File: src/rtl/aidan_mcnay_div_arbiter_pkg.sv
`default_nettype none
// ============================================================================
// Module : aidan_mcnay_div_arbiter_pkg
// Brief  : Shared state encodings and requester ids for the divider arbiter.
// Rev    : 1.0
// ============================================================================
package aidan_mcnay_div_arbiter_pkg;

    typedef enum logic [1:0] {
        IDLE       = 2'd0,
        GRANT_REQ  = 2'd1,
        GRANT_RESP = 2'd2
    } state_t;

    localparam logic REQ0 = 1'b0;
    localparam logic REQ1 = 1'b1;

endpackage
`default_nettype wire

File: src/rtl/aidan_mcnay_rr_pick2.sv
`default_nettype none
// ============================================================================
// Module : aidan_mcnay_rr_pick2
// Brief  : Combinational 2-way round-robin picker; prio breaks ties.
// Rev    : 1.0
// ============================================================================
module aidan_mcnay_rr_pick2
    import aidan_mcnay_div_arbiter_pkg::*;
(
    input  logic val0,
    input  logic val1,
    input  logic prio,
    output logic any,
    output logic winner
);

    always_comb begin
        any    = val0 | val1;
        winner = (val0 && val1) ? prio : (val1 ? REQ1 : REQ0);
    end

endmodule
`default_nettype wire

File: src/rtl/aidan_mcnay_div_arbiter.sv
`default_nettype none
// ============================================================================
// Module : aidan_mcnay_div_arbiter
// Brief  : Round-robin arbiter sharing one iterative divider between two users.
// Rev    : 1.0
// ============================================================================
module aidan_mcnay_div_arbiter
    import aidan_mcnay_div_arbiter_pkg::*;
#(
    parameter int nbits = 16
) (
    input  logic             clk,
    input  logic             reset,

    input  logic             req0_istream_val,
    output logic             req0_istream_rdy,
    input  logic [nbits-1:0] req0_dividend,
    input  logic [nbits-1:0] req0_divisor,
    output logic             req0_ostream_val,
    input  logic             req0_ostream_rdy,
    output logic [nbits-1:0] req0_result,

    input  logic             req1_istream_val,
    output logic             req1_istream_rdy,
    input  logic [nbits-1:0] req1_dividend,
    input  logic [nbits-1:0] req1_divisor,
    output logic             req1_ostream_val,
    input  logic             req1_ostream_rdy,
    output logic [nbits-1:0] req1_result,

    output logic             div_istream_val,
    input  logic             div_istream_rdy,
    output logic [nbits-1:0] div_dividend,
    output logic [nbits-1:0] div_divisor,
    input  logic             div_ostream_val,
    output logic             div_ostream_rdy,
    input  logic [nbits-1:0] div_result,

    output logic             grant_id,
    output logic             busy
);

    state_t r_state;
    logic   r_grant_id;
    logic   r_prio;

    logic   w_any;
    logic   w_winner;
    logic   w_g_ival;
    logic   w_g_ordy;

    aidan_mcnay_rr_pick2 u_pick (
        .val0   (req0_istream_val),
        .val1   (req1_istream_val),
        .prio   (r_prio),
        .any    (w_any),
        .winner (w_winner)
    );

    assign w_g_ival = (r_grant_id == REQ1) ? req1_istream_val : req0_istream_val;
    assign w_g_ordy = (r_grant_id == REQ1) ? req1_ostream_rdy : req0_ostream_rdy;

    // Results fan out unqualified; only the grantee's ostream_val marks them live.
    assign req0_result  = div_result;
    assign req1_result  = div_result;
    assign div_dividend = (r_grant_id == REQ1) ? req1_dividend : req0_dividend;
    assign div_divisor  = (r_grant_id == REQ1) ? req1_divisor  : req0_divisor;
    assign grant_id     = r_grant_id;
    assign busy         = (r_state != IDLE);

    always_comb begin
        div_istream_val  = 1'b0;
        div_ostream_rdy  = 1'b0;
        req0_istream_rdy = 1'b0;
        req1_istream_rdy = 1'b0;
        req0_ostream_val = 1'b0;
        req1_ostream_val = 1'b0;
        case (r_state)
            GRANT_REQ: begin
                div_istream_val  = w_g_ival;
                req0_istream_rdy = (r_grant_id == REQ0) & div_istream_rdy;
                req1_istream_rdy = (r_grant_id == REQ1) & div_istream_rdy;
            end
            GRANT_RESP: begin
                div_ostream_rdy  = w_g_ordy;
                req0_ostream_val = (r_grant_id == REQ0) & div_ostream_val;
                req1_ostream_val = (r_grant_id == REQ1) & div_ostream_val;
            end
            default: ;
        endcase
    end

    always_ff @(posedge clk) begin
        if (reset) begin
            r_state    <= IDLE;
            r_grant_id <= REQ0;
            r_prio     <= REQ0;
        end else begin
            case (r_state)
                IDLE: begin
                    if (w_any) begin
                        r_grant_id <= w_winner;
                        r_state    <= GRANT_REQ;
                    end
                end
                GRANT_REQ: begin
                    // A withdrawn request is dropped without touching priority.
                    if (w_g_ival && div_istream_rdy)
                        r_state <= GRANT_RESP;
                    else if (!w_g_ival)
                        r_state <= IDLE;
                end
                GRANT_RESP: begin
                    if (div_ostream_val && w_g_ordy) begin
                        r_state <= IDLE;
                        r_prio  <= ~r_grant_id;
                    end
                end
                default: r_state <= IDLE;
            endcase
        end
    end

endmodule
`default_nettype wire

File: config.mk
export PLATFORM = asap7
export DESIGN_NAME = aidan_mcnay_div_arbiter
export DESIGN_NICKNAME = d
export VERILOG_FILES = /design/src/rtl/aidan_mcnay_div_arbiter_pkg.sv /design/src/rtl/aidan_mcnay_rr_pick2.sv /design/src/rtl/aidan_mcnay_div_arbiter.sv
export SDC_FILE = /design/constraint.sdc
export NUM_CORES = 1
export LEC_CHECK = 0
export BUFFER_PORTS_ARGS = -buffer_cell BUFx2_ASAP7_75t_R
export CORE_MARGIN = 1
export CORE_UTILIZATION = 31
export CORNER = TC
export CTS_BUF_LIST = BUFx16f_ASAP7_75t_R
export CTS_CLUSTER_DIAMETER = 5
export DETAILED_ROUTE_END_ITERATION = 6
export GPL_TIMING_DRIVEN = 0
export PLACE_DENSITY = 0.82
export SLEW_MARGIN = 20
export SYNTH_ARGS = -nofsm -noshare
export SYNTH_HDL_FRONTEND = slang
export SYNTH_SLANG_ARGS = --single-unit
export TNS_END_PERCENT = 5
File: constraint.sdc
# times in ps, capacitances in fF
create_clock -name clk -period 210 [get_ports clk]
set_input_delay 31.5 -clock clk [delete_from_list [all_inputs] [get_ports clk]]
set_output_delay 31.5 -clock clk [all_outputs]
set_load 10 [all_outputs]
## After elaboration in Yosys (flattened, before gate mapping)

Index checks and enable logic that the tools add are counted.

- Bits in registers: 4
- Latch bits: 0
- Bits in writable memories: 0
- ROM bits: 0
- Input bits: 88
- Output and inout bits: 72
- Word-level logic and storage cells: 39
- Memories kept: 0

- Add/sub/neg operators: 0
- Multiply operators: 0
- Div/mod/pow operators: 0
- Magnitude comparators: 0
- Equal/unequal tests: 5
- Shift operators: 0
- Multiplexer cells: 17
- Bitwise operators: 6
- Reduce and logical (&&, ||, !) cells: 8

Operators with widths:

| operator | count |
|---|---|
| 16-bit two-way mux | 2 |
| 1-bit two-way mux | 10 |
| 2-bit two-way mux | 4 |
| 2-bit one-hot mux with 3 select lines | 1 |
| 1-bit AND | 4 |
| 2-bit AND reduction | 2 |
| 1-bit logical AND | 3 |
| 3-bit inequality test (second input constant) | 1 |
| 3-bit AND reduction | 1 |
| 2-bit by 1-bit == test with 1-bit output (second input constant) | 1 |
| 2-bit == test (second input constant) | 1 |
| 2-bit logical NOT | 1 |
| 2-bit by 1-bit inequality test with 1-bit output (second input constant) | 1 |
| 2-bit inequality test (second input constant) | 1 |
| 2-bit nonzero test | 1 |
| 1-bit NOT | 1 |
| 1-bit bitwise OR | 1 |

## Longest topological paths before layout

Gate-level depths: netlist of the first run.

- Depth in word-level cells: 4
- Depth in mapped cells: 5
- Mapped depth without buffers: 4

## Hierarchy

A second synthesis of the first run with hierarchy kept.

- Cell total of the unflattened synthesis: 143
- Area total of the unflattened synthesis: 12.947 um^2

By module, submodules not included:

| module | times used | cells an instance | area an instance (um^2) | seq. area each (um^2) |
|---|---|---|---|---|
| aidan_mcnay_div_arbiter | 1 | 140 | 12.685 | 1.166 |
| aidan_mcnay_rr_pick2 | 1 | 3 | 0.262 | 0.000 |

## Worst setup path before layout of the first run

Ideal clock, no wire load.

- Path kind: register to output
- Start: reg r_grant_id (netlist: grant_id)
- End: out div_divisor[10]
- Data arrival time: 189.7 ps
- Data required time: 178.5 ps
- Setup slack: -11.2 ps
- Cell stages (with the launch flop): 6
- Buffers on the path: 3
- Path through: DFFHQNx1 > BUFx6f > INVx2 > BUFx6f > BUFx6f > AO21x1

- Longest elaborated chain between the ends: 1

Ends and longest elaborated chain:

| what | RTL line | source |
|---|---|---|
| start: declaration | aidan_mcnay_div_arbiter.sv:44 | `logic r_grant_id;` |
| start signal: assignment | aidan_mcnay_div_arbiter.sv:102 | `r_grant_id <= w_winner;` |
| 16-bit two-way mux | aidan_mcnay_div_arbiter.sv:67 | `assign div_divisor = (r_grant_id == REQ1) ? req1_divisor : req0_divisor;` |
| end: declaration | aidan_mcnay_div_arbiter.sv:34 | `output logic [nbits-1:0] div_divisor,` |

No other way between the ends.

## Worst setup path after layout of the first run

- Start: reg r_grant_id (netlist: grant_id)
- End: out div_dividend[11]

- Longest elaborated chain between the ends: 1

Ends and longest elaborated chain:

| what | RTL line | source |
|---|---|---|
| 16-bit two-way mux | aidan_mcnay_div_arbiter.sv:66 | `assign div_dividend = (r_grant_id == REQ1) ? req1_dividend : req0_dividend;` |
| end: declaration | aidan_mcnay_div_arbiter.sv:33 | `output logic [nbits-1:0] div_dividend,` |

No other way between the ends.

==> results list, run 1 <==
* Status: finished with violations
- Violated checks: setup timing
* Total Power Consumption: 0.423 mW
- Part of the Yosys area used for sequential elements: 8.96%
- For this design the top-level I/O count stands at 160.
* Gate count of the mapped netlist: 141
- Final count of pins violating max slew: 0
* Leading cell types in the layout, fill and taps excluded: 137 x BUFx2_ASAP7_75t_R, 42 x BUFx6f_ASAP7_75t_R, 35 x AND2x2_ASAP7_75t_R
- After global routing the overflow that remains totals 0.
* Data arrival time of the worst path: 212 ps
- Worst Setup Path Type: reg2out
- Setup total negative slack on the finished layout was measured at -1111 ps.
* Rows: 23
* Non-Filler Instances: 337
* Setup repair after global routing missed its margin: yes
- After the last flow step, the layout net total stands at 381.
- Power spread over the standard cell area amounts to 14100 nW/um^2.
- Number of distinct library cells after synthesis: 18
- The first global-routing pass estimated 833 um of wire.
- The number of global-route vias before repair was 1854.
- Instance count after placement with tap cells included: 330
* Via density per instance: 5.38
* CTS HTree Levels: 1
* DPL Wire Length: 455 um
- Leading cell type in the layout, fill and taps excluded: BUFx2_ASAP7_75t_R
- Pin count of the biggest net entering global routing: 11
- In the final layout, the share of cells above drive strength 1 is 82.1%.
* Min Clock Period, post-route: 243 ps
- Before CTS, the worst setup slack after placement is -20.1 ps.
- Final critical-path setup slack: -33.4 ps
- In this run the tool buffered the top-level ports with 143 buffer cells.
- Critical path's largest stage delay: 51 ps
- TritonCTS Buffers: 3
- Total Wirelength: 564 um
* Count of antenna-violating nets left after detailed routing: 0
* Insertion delay of the later-clocked pin in the worst-skew pair: 34 ps
* Max Root-Sink Buffers: 2
- Final standard cell utilization of the core: 75.3%
* TritonCTS clock tree: built
- CTS hold repair buffers: 0
- For the pin with the worst max-slew slack, the measured transition is 51.5 ps.
- After clock tree synthesis, the clock-pin slew on the worst setup and hold paths is 7 ps.
- Classification of the worst-slack hold path: in2reg
- The congestion estimate from routability-driven global placement came to 0.533.
- Global routing consumed, over all layers together, 9.24% of the routing resources.
* FF-to-FF Start: grant_id
* Worst-path fanout max: 10
- Measured against its own limit, the worst slew margin works out to 83.9%.
* Number of storage elements in the synthesis netlist: 4
- The final critical path takes up 116% of the cycle.
- Kind of launch point of the worst setup path: register
* Placeable Area: 39.9 sq um
- Final setup violating endpoints: 39
- Startpoint of the worst hold path: req0_ostream_rdy
- Across the run, the number of max-cap violations was 0.
* Average size of a mapped cell: 0.0923 sq um
- For this run, the number of Yosys warnings is 1.
* Vias: 1814
- Standby leakage power: 33.6 nW
- The critical path goes through BUFx6f -> INVx5 -> BUFx12f -> BUFx12f -> AO21x1 -> BUFx6f.
- In this run, the number of DRC markers left after iteration 0 of detailed routing was 9.
- Worst voltage drop across the vdd grid: 5420 uV
- Together, buffers and inverters on the worst path number 5.
- The die is 8.48 um wide.
- CP delay by family, top: buffers and inverters
- For the worst setup path, the data required time is 179 ps.
* Root buf cell: BUFx16f_ASAP7_75t_R
* Mapped cell area: 13.0 sq um
* Total die area: 71.9 sq um
- Counting every net in the synthesized netlist gives 229.
* Syn-to-layout area delta: 131%
- Clock tree synthesis found a total of 4 sinks.
- Critical-path top delay cell: DFFHQNx1_ASAP7_75t_R
- In the routed design, unresolved DRC markers number 0.
- Timing would allow up to 4.11 GHz.
- The critical path starts at grant_id.
* Routed wirelength normalized by instance count: 1.67 um
- In this run the vertical extent of the chip is 8.48 um.
- For this configuration, the core starts out at a cell density of 32.6%.
- Iteration count of the initial detailed-routing pass: 4
- Worst clock skew: 1.06 ps
* Final hold violation count: 0
- # diodes: 0
- The worst setup path is captured at an output pin.
metrics by stage:
stage,hold slack (ps),instance area [sq um]
detailed placement,59.8,24.8
floorplan,40.2,13.0
global route,27.6,30.0
global placement,58.7,24.8
finish,25.3,30.0
CTS,24.6,29.9
repair_timing:
| item | 4_1_cts | 5_1_grt |
|---|---|---|
| endpoints found under the setup margin | 39 | 39 |
| gates cloned | 3 | 0 |
| gates resized for setup | 139 | 3 |
| pin swaps | 9 | 15 |
| setup buffers | 1 | 0 |
tightest hold or removal path, delay by kind of cell:
family	cells	cell delay, ps
compound gates	1	9
buf+inv	1	16
simple gates	1	13
worst paths after layout:
path | endpoint | slack [ps] | cells after the start
min reg2reg | r_prio | 60 | 1
max reg2reg | r_state[1] | 31 | 5
min | r_prio | 25 | 3
max | div_dividend[11] | -33 | 6
per-layer routing:
metal	global-route usage [%]	up-vias	wire length (um)	part of all wire, %
M1	-	733	-	-
M2	17.0	807	161	29
M3	16.6	204	210	37
M4	6.67	70	127	23
M5	5.69	0	64	11
M6	0	0	0	0
M7	0	-	0	0
synth_stat cells:
library cell	instances	area share, %
AND2x2_ASAP7_75t_R	36	24
BUFx2_ASAP7_75t_R	35	20
AO21x1_ASAP7_75t_R	34	23
AND4x1_ASAP7_75t_R	4	3.1
BUFx6f_ASAP7_75t_R	4	4.5
DFFHQNx1_ASAP7_75t_R	4	9.0
INVx1_ASAP7_75t_R	4	1.3
OA21x2_ASAP7_75t_R	4	3.1
AND3x1_ASAP7_75t_R	3	2.0
NAND2x1_ASAP7_75t_R	3	2.0
BUFx3_ASAP7_75t_R	2	1.3
INVx2_ASAP7_75t_R	2	0.90
AND2x4_ASAP7_75t_R	1	1.1
AND3x2_ASAP7_75t_R	1	0.78
AO21x2_ASAP7_75t_R	1	0.78
AO221x1_ASAP7_75t_R	1	1.1
AOI211x1_ASAP7_75t_R	1	1.3
AOI21x1_ASAP7_75t_R	1	0.90
power by group:
group | internal (mW) | switching [mW] | leakage [nW] | total [mW]
Sequential | 0.0249 | 0.00164 | 0.944 | 0.0266
Combinational | 0.122 | 0.159 | 31.1 | 0.281
Clock | 0.0981 | 0.0176 | 1.53 | 0.116
Total | 0.245 | 0.178 | 33.6 | 0.423
cell type report:
type                    instances  area, sq um
repair buffers                147         13.8
fillers                       189         9.86
multi-input cells              90         8.43
plain buffers                  41         3.94
well taps                      46         1.34
flip-flops and latches          4         1.18
clock buffers                   3        0.962
inverters                       6        0.365
state kept, by name, summed over array words and instances, names as in the netlist:
name      count
r_state       2
grant_id      1
r_prio        1
logic make-up (layout without fill, tap and decap cells):
group | count (synthesis) | in the layout | share of synthesized area, %
buffers and inverters | 47 | 197 | 27.7
flip-flops | 4 | 4 | 8.96
AND/OR/NAND/NOR | 48 | 48 | 33.3
AO/OA/AOI/OAI | 42 | 42 | 30.1
Note: power is estimated with default switching activity, not from simulation.
==> run 2: changes to the inputs <==
--- a/config.mk
+++ b/config.mk
@@ -14,8 +14,9 @@
 export DETAILED_ROUTE_END_ITERATION = 6
 export GPL_TIMING_DRIVEN = 0
 export PLACE_DENSITY = 0.82
+export SETUP_SLACK_MARGIN = 10.0
 export SLEW_MARGIN = 20
 export SYNTH_ARGS = -nofsm -noshare
 export SYNTH_HDL_FRONTEND = slang
 export SYNTH_SLANG_ARGS = --single-unit
-export TNS_END_PERCENT = 5
+export TNS_END_PERCENT = 1
==> run 2 against run 1 <==
Compared with the run above:
- the run still ends with setup timing unresolved
- register-to-register slack is essentially flat
- clock skew shrank 0.45 ps
- final cell count fell by 0.59%
- critical path type unchanged
- total power grew 0.41%
- routed wire length decreased by 3.0%
- die area unchanged
==> results list, run 2 (synthesis gave the netlist of run 1 again) <==
* Count of buffering cells on the critical path with inverters included: 5 (unchanged)
- Rows: 23 (unchanged)
* Via count of the first global-routing pass: 1820 (-1.8%)
- DPL Wire Length: 456 um (+0.31%)
- Critical path's largest stage delay: 51 ps (about the same)
- Worst clock skew: 0.612 ps (-0.450 ps)
- Setup repair after global routing missed its margin: yes
* CP delay by family, top: buffers and inverters
- Iteration count of the initial detailed-routing pass: 4 (unchanged)
- Cells along the critical path: BUFx6f -> INVx5 -> BUFx12f -> BUFx12f -> AO21x2 -> BUFx6f
- The number of nets in the final layout is 379 (-0.52%).
- Worst Setup Path Type: reg2out
- Max FFs per register: 2 (unchanged)
- CTS HTree Levels: 1 (unchanged)
* Number of buffers inserted by port buffering: 143 (unchanged)
- The total number of vias came to 1778 (-2.0%).
* Worst voltage drop across the vdd grid: 4730 uV (-13%)
- Proportion of total power due to net switching: 41.7% (-0.47 points)
- The remaining number of nets flagged by the antenna check after routing is 0 (unchanged).
- Via density per instance: 5.31 (-1.4%)
- The share of power burned in the clock network was 27.2% (-0.2 points).
* Actual transition at the worst max-transition pin: 53.5 ps (+1.99 ps)
- The proportion of power drawn by combinational gates was 66.6% (+0.3 points).
* Total die area: 71.9 sq um (unchanged)
* Violated checks: setup timing
* Root buf cell: BUFx16f_ASAP7_75t_R
- Final cycle utilization of the critical path: 116% (+0.31 points)
- The clock tree buffer depth came to 2 (unchanged).
* TritonCTS Buffers: 3 (unchanged)
- Kind of launch point of the worst setup path: register
* Final-layout fill cell count: 190 (+0.53%)
* DRC violation count after routing: 0 (unchanged)
- Area post-placement: 25.3 sq um (+2.2%)
- Final setup violating endpoints: 39 (unchanged)
* Top reg by flops: r_state
- The overall track demand over capacity in global routing came to 9.08% (-0.16 points).
* TritonCTS clock tree: built
- Classification of the worst-slack hold path: in2reg
* Residual overflow from global routing: 0 (unchanged)
- Post-route cell area: 30.0 sq um (about the same)
- Worst-path fanout max: 10 (unchanged)
- The effective utilization at floorplan is 32.6% (unchanged).
- The worst slew margin relative to its limit came to 83.3% (-0.62 points).
* Data arrival time of the worst path: 213 ps (about the same)
- The die height is 8.48 um (unchanged).
- The clock slew at the register clock pins of the worst setup and hold paths was 6 ps (about the same).
- The routed wire length per instance is 1.63 um (-2.4%).
- Final critical-path setup slack: -34.0 ps (-0.644 ps)
- Pin count of the biggest net entering global routing: 11 (unchanged)
- Leaving out fill and tap cells, the most frequent cell in the layout is BUFx2_ASAP7_75t_R.
* Weighted congestion at the end of routability-driven global placement: 0.541 (+1.6%)
- Violation count after the first detailed-routing iteration: 16 (+7)
- Critical-path top delay cell: DFFHQNx1_ASAP7_75t_R
* Total Wirelength: 547 um (-3.0%)
- Setup slack on the worst flop-to-flop path: 30 ps (about the same)
* # diodes: 0 (unchanged)
- Insertion delay of the later-clocked pin in the worst-skew pair: 34 ps (about the same)
* Power per unit of standard cell area: 14100 nW/um^2 (+0.51%)
- In the layout the commonest cells are 136 x BUFx2_ASAP7_75t_R, 41 x BUFx6f_ASAP7_75t_R, 36 x AND2x2_ASAP7_75t_R.
- The total of hold buffers inserted after clock tree synthesis came to 0 (unchanged).
- Final count of pins violating max slew: 0 (unchanged)
* Final hold violation count: 0 (unchanged)
- The number of sinks handled by clock tree synthesis is 4 (unchanged).
- The minimum clock period came to 244 ps (+0.644 ps).
- The chip width came to 8.48 um (unchanged).
- Placeable Area: 39.9 sq um (unchanged)
* Syn-to-layout area delta: 131% (about the same)
* Sequential share of power: 6.3% (about the same)
* Number of top-level pins: 160 (unchanged)
- Element type at the critical path end: output pin
- The worst-case hold slack is 25.5 ps (+0.201 ps).
* Standby leakage power: 33.2 nW (-1.1%)
* Status: finished with violations
- The first-pass GRT wire length is 816 um (-2.0%).
- The cell internal power dissipation came to 0.248 mW (+1.2%).
* Max Cap Violations: 0 (unchanged)
- Highest clock rate: 4.10 GHz (-0.26%)
* Net switching power of the design: 0.177 mW (-0.71%)
* Share of cells above drive strength 1: 92.0% (+9.9 points)
- Critical path required time: 179 ps (about the same)
run 2: worst register-to-register path, stage by stage, from the launching register on:
cell                  delay, ps
DFFHQNx1_ASAP7_75t_R         51
BUFx6f_ASAP7_75t_R           24
AND2x4_ASAP7_75t_R           21
AO21x2_ASAP7_75t_R           18
AND4x1_ASAP7_75t_R           31
OA21x2_ASAP7_75t_R           21
run 2: layer usage:
metal	GRT usage, %	vias up	wire [um]	share of wire, %
M6	0	0	0	0
M7	0	-	0	0
M4	6.61	76	126	23
M2	17.1	783	149	27
M1	-	729	-	-
M3	15.4	190	185	34
M5	6.25	0	85	16
run 2: final cells by class:
type | instances | area [sq um] | area share (%)
Sequential cell | 4 | 1.18 | 3.93
Timing Repair Buffer | 145 | 13.4 | 44.8
Tap cell | 46 | 1.34 | 4.47
Clock buffer | 3 | 0.962 | 3.21
Buffer | 41 | 3.94 | 13.1
Inverter | 6 | 0.365 | 1.21
Multi-Input combinational cell | 90 | 8.79 | 29.3
run 2: repair_timing:
| item | in CTS | in global routing |
|---|---|---|
| pin swaps | 13 | 16 |
| setup buffers | 1 | 0 |
| setup endpoints to repair | 39 | 40 |
| resized for setup | 130 | 6 |
| gates cloned | 1 | 0 |
run 2: worst paths after layout:
check	start	to	cells after the start
worst max-delay path	grant_id	div_dividend[7]	6
worst min-delay path	req0_ostream_rdy	r_prio	3
worst max register to register	grant_id	r_state[1]	5
worst min register to register	r_prio	r_prio	1
run 2: power by group through the flow:
stage          combinational (mW)  sequential [mW]  clock, mW
2_1_floorplan               0.183           0.0263          0
3_3_place_gp                0.243           0.0265          0
3_5_place_dp                0.244           0.0265          0
4_1_cts                     0.282           0.0262      0.116
5_1_grt                     0.289           0.0267      0.118
6_report                    0.283           0.0266      0.115
run 2: per-stage QoR:
| stage | power (mW) | utilization, % | instances | setup slack [ps] | TNS (ps) |
|---|---|---|---|---|---|
| 2_1_floorplan | 0.209 | - | 141 | 4.64 | 0 |
| 3_3_place_gp | 0.269 | 63.5 | 330 | -22.1 | -525 |
| 3_5_place_dp | 0.270 | 63.5 | 330 | -23.1 | -547 |
| 4_1_cts | 0.424 | 74.9 | 335 | -31.3 | -1072 |
| 5_1_grt | 0.434 | 75.2 | 335 | -38.9 | -1297 |
| 6_report | 0.425 | 75.2 | 335 | -34.0 | -1077 |
==> run 3: changes to the inputs <==
--- a/config.mk
+++ b/config.mk
@@ -6,6 +6,7 @@
 export NUM_CORES = 1
 export LEC_CHECK = 0
 export BUFFER_PORTS_ARGS = -buffer_cell BUFx2_ASAP7_75t_R
+export CORE_ASPECT_RATIO = 1.25
 export CORE_MARGIN = 1
 export CORE_UTILIZATION = 31
 export CORNER = TC
==> run 3 against run 2 <==
Compared with the run above:
- the flow still finishes with violations (setup timing)
- worst hold slack worse by 0.20 ps
- register-to-register slack worse by 19 ps
- combinational power hardly changed
- flip-flop and latch count unchanged
- largest power group unchanged
==> results list, run 3 (synthesis gave the netlist of run 1 again) <==
- The required arrival time at the worst endpoint came to 179 ps (about the same).
- Iteration count of the initial detailed-routing pass: 2 (-2)
* Worst-path fanout max: 7 (-3)
- All-layer global routing usage: 9.62% (+0.54 points)
* Global-route wire length before repair: 880 um (+7.8%)
- # diodes: 0 (unchanged)
* Insertion delay of the later-clocked pin in the worst-skew pair: 34 ps (about the same)
- Max FFs per register: 2 (unchanged)
* Root buf cell: BUFx16f_ASAP7_75t_R
* Max Root-Sink Buffers: 2 (unchanged)
- The total congestion overflow came to 0 (unchanged).
- The remaining number of nets flagged by the antenna check after routing was 0 (unchanged).
- Counting stages on the worst path, the most repeated cell is BUFx6f_ASAP7_75t_R.
- The worst setup path is captured at an output pin.
- Number of top-level pins: 160 (unchanged)
- The worst-case hold slack came to 25.3 ps (-0.196 ps).
- The effective utilization at floorplan was 32.4% (-0.22 points).
* Via count of the first global-routing pass: 1885 (+3.6%)
- The number of buffers created by CTS was 3 (unchanged).
- The number of standard-cell rows in the floorplan came to 26 (+13%).
* Horizontal die dimension: 7.80 um (-8.1%)
- Critical path's largest stage delay: 55 ps (+4 ps)
- The clock slew at the register clock pins of the worst setup and hold paths is 7 ps (about the same).
- The placement-stage worst setup slack came to -24.3 ps (-1.18 ps).
* Highest clock rate: 4.03 GHz (-1.7%)
- Clock group share of total power: 27.1% (about the same)
* Proportion of total power due to net switching: 41.8% (+0.097 points)
- Routed wirelength normalized by instance count: 1.68 um (+2.7%)
* Syn-to-layout area delta: 135%
* Placeable Area: 40.2 sq um (+0.69%)
- Traced cell by cell, the critical path runs through BUFx6f -> INVx5 -> BUFx12f -> BUFx6f -> AO21x2 -> BUFx6f.
* Final cycle utilization of the critical path: 118% (+2.0 points)
- DPL Wire Length: 462 um (+1.3%)
- The top cell types in the final layout, fill and taps aside, are 137 x BUFx2_ASAP7_75t_R, 43 x BUFx6f_ASAP7_75t_R, 35 x AND2x2_ASAP7_75t_R.
- Data arrival time of the worst path: 217 ps (+4 ps)
- The total number of vias was 1830 (+2.9%).
* Kind of launch point of the worst setup path: register
- The final count of negative-setup-slack endpoints came to 39 (unchanged).
- The worst setup path is of the reg2out kind.
- The number of remaining DRC errors is 0 (unchanged).
- The total non-filler cell area in the finished layout is 30.6 sq um (+2.0%).
- Violated checks: setup timing
- The path class of the tightest hold or removal check is in2reg.
- Min Clock Period, post-route: 248 ps (+4.26 ps)
- Via density per instance: 5.32 (+0.23%)
- CTS HTree Levels: 1 (unchanged)
- Leading cell type in the layout, fill and taps excluded: BUFx2_ASAP7_75t_R
* Final count of pins violating max slew: 0 (unchanged)
- Ranked by flip-flop count, first place goes to r_state.
- The final core utilization was 76.2% (+0.97 points).
- The total of max-cap violations was 0 (unchanged).
* Number of buffers inserted by port buffering: 143 (unchanged)
* Actual transition at the worst max-transition pin: 58.3 ps (+4.82 ps)
* Critical-path top delay cell: DFFHQNx1_ASAP7_75t_R
- Status: finished with violations
- The fill cell instance count of the final layout came to 196 (+3.2%).
- The peak ir drop on the vdd network was 9510 uV (+100%).
- The number of hold violations in the final report was 0 (unchanged).
* Fin nets: 382 (+0.79%)
* Sequential share of power: 6.2% (about the same)
- Share of power burned in combinational logic: 66.7% (about the same)
- Internal Dissipation: 0.250 mW (+0.76%)
- The sum of routed wire length over all layers is 577 um (+5.5%).
- Setup repair after global routing missed its margin: yes
- Count of clock tree sinks: 4 (unchanged)
- Share of cells above drive strength 1: 91.4% (-0.60 points)
* Net switching power of the design: 0.179 mW (+1.2%)
- Final critical-path setup slack: -38.3 ps (-4.26 ps)
- Violation count after the first detailed-routing iteration: 17 (+1)
* Weighted congestion at the end of routability-driven global placement: 0.530 (-2.1%)
* Total die area: 72.1 sq um (+0.23%)
- Area post-placement: 25.5 sq um (+0.69%)
- The leakage power of the design was 34.1 nW (+2.6%).
- Pin count of the biggest net entering global routing: 11 (unchanged)
- Vertical extent of the die: 9.25 um (+9.0%)
- TritonCTS clock tree: built
- Worst slew margin relative to its limit: 81.8% (-1.5 points)
- The maximum clock skew at final layout came to 0.666 ps (+0.0537 ps).
* Power per unit of standard cell area: 14000 nW/um^2 (-1.0%)
[run 3: final cells by class]
class                   instances  area (sq um)  area share (%)
repair buffers                148          13.8            45.1
multi-input cells              90          8.85            28.9
plain buffers                  41          3.97            13.0
well taps                      52          1.52            4.95
flip-flops and latches          4          1.17            3.81
clock buffers                   3         0.962            3.14
inverters                       6         0.350            1.14
[run 3: path summary, 6_finish.rpt]
kind	startpoint	end	slack, ps	cells after the start
worst max-delay path	grant_id	div_dividend[13]	-38	6
worst min-delay path	req0_ostream_rdy	r_prio	25	3
worst max register to register	grant_id	r_prio	11	6
worst min register to register	r_prio	r_prio	62	1
[run 3: critical path, delay by kind of cell, from the launching register on]
| family | cells | cell delay, ps |
|---|---|---|
| buffers and inverters | 5 | 98 |
| DFF | 1 | 55 |
| AOI/OAI and AO/OA | 1 | 25 |
[run 3: power by group through the flow]
stage / logic, mW / registers, mW / clock network [mW]
2_1_floorplan: 0.183 / 0.0263 / 0
3_3_place_gp: 0.242 / 0.0265 / 0
3_5_place_dp: 0.244 / 0.0265 / 0
4_1_cts: 0.286 / 0.0264 / 0.117
5_1_grt: 0.293 / 0.0265 / 0.118
6_report: 0.286 / 0.0264 / 0.116
[run 3: metal layers]
| layer | global-route usage, % | wire (um) | vias to the layer above |
|---|---|---|---|
| M7 | 0 | 0 | - |
| M6 | 0 | 0 | 0 |
| M5 | 4.36 | 44 | 0 |
| M4 | 8.13 | 134 | 62 |
| M3 | 17.1 | 224 | 196 |
| M2 | 18.2 | 172 | 837 |
| M1 | - | - | 735 |
[run 3: repair_timing]
| action | CTS | global route |
|---|---|---|
| setup buffers | 1 | 0 |
| resized for setup | 137 | 3 |
| setup endpoints to repair | 39 | 41 |
| cloned | 4 | 0 |
| pin swaps | 12 | 5 |
| hold buffers | 0 | 0 |
[run 3: per-stage QoR]
step | setup TNS (ps) | power, mW | instances
6_report | -1297 | 0.429 | 344
5_1_grt | -1478 | 0.437 | 344
4_1_cts | -1318 | 0.428 | 344
3_5_place_dp | -575 | 0.270 | 336
3_3_place_gp | -556 | 0.269 | 336
2_1_floorplan | 0 | 0.209 | 141
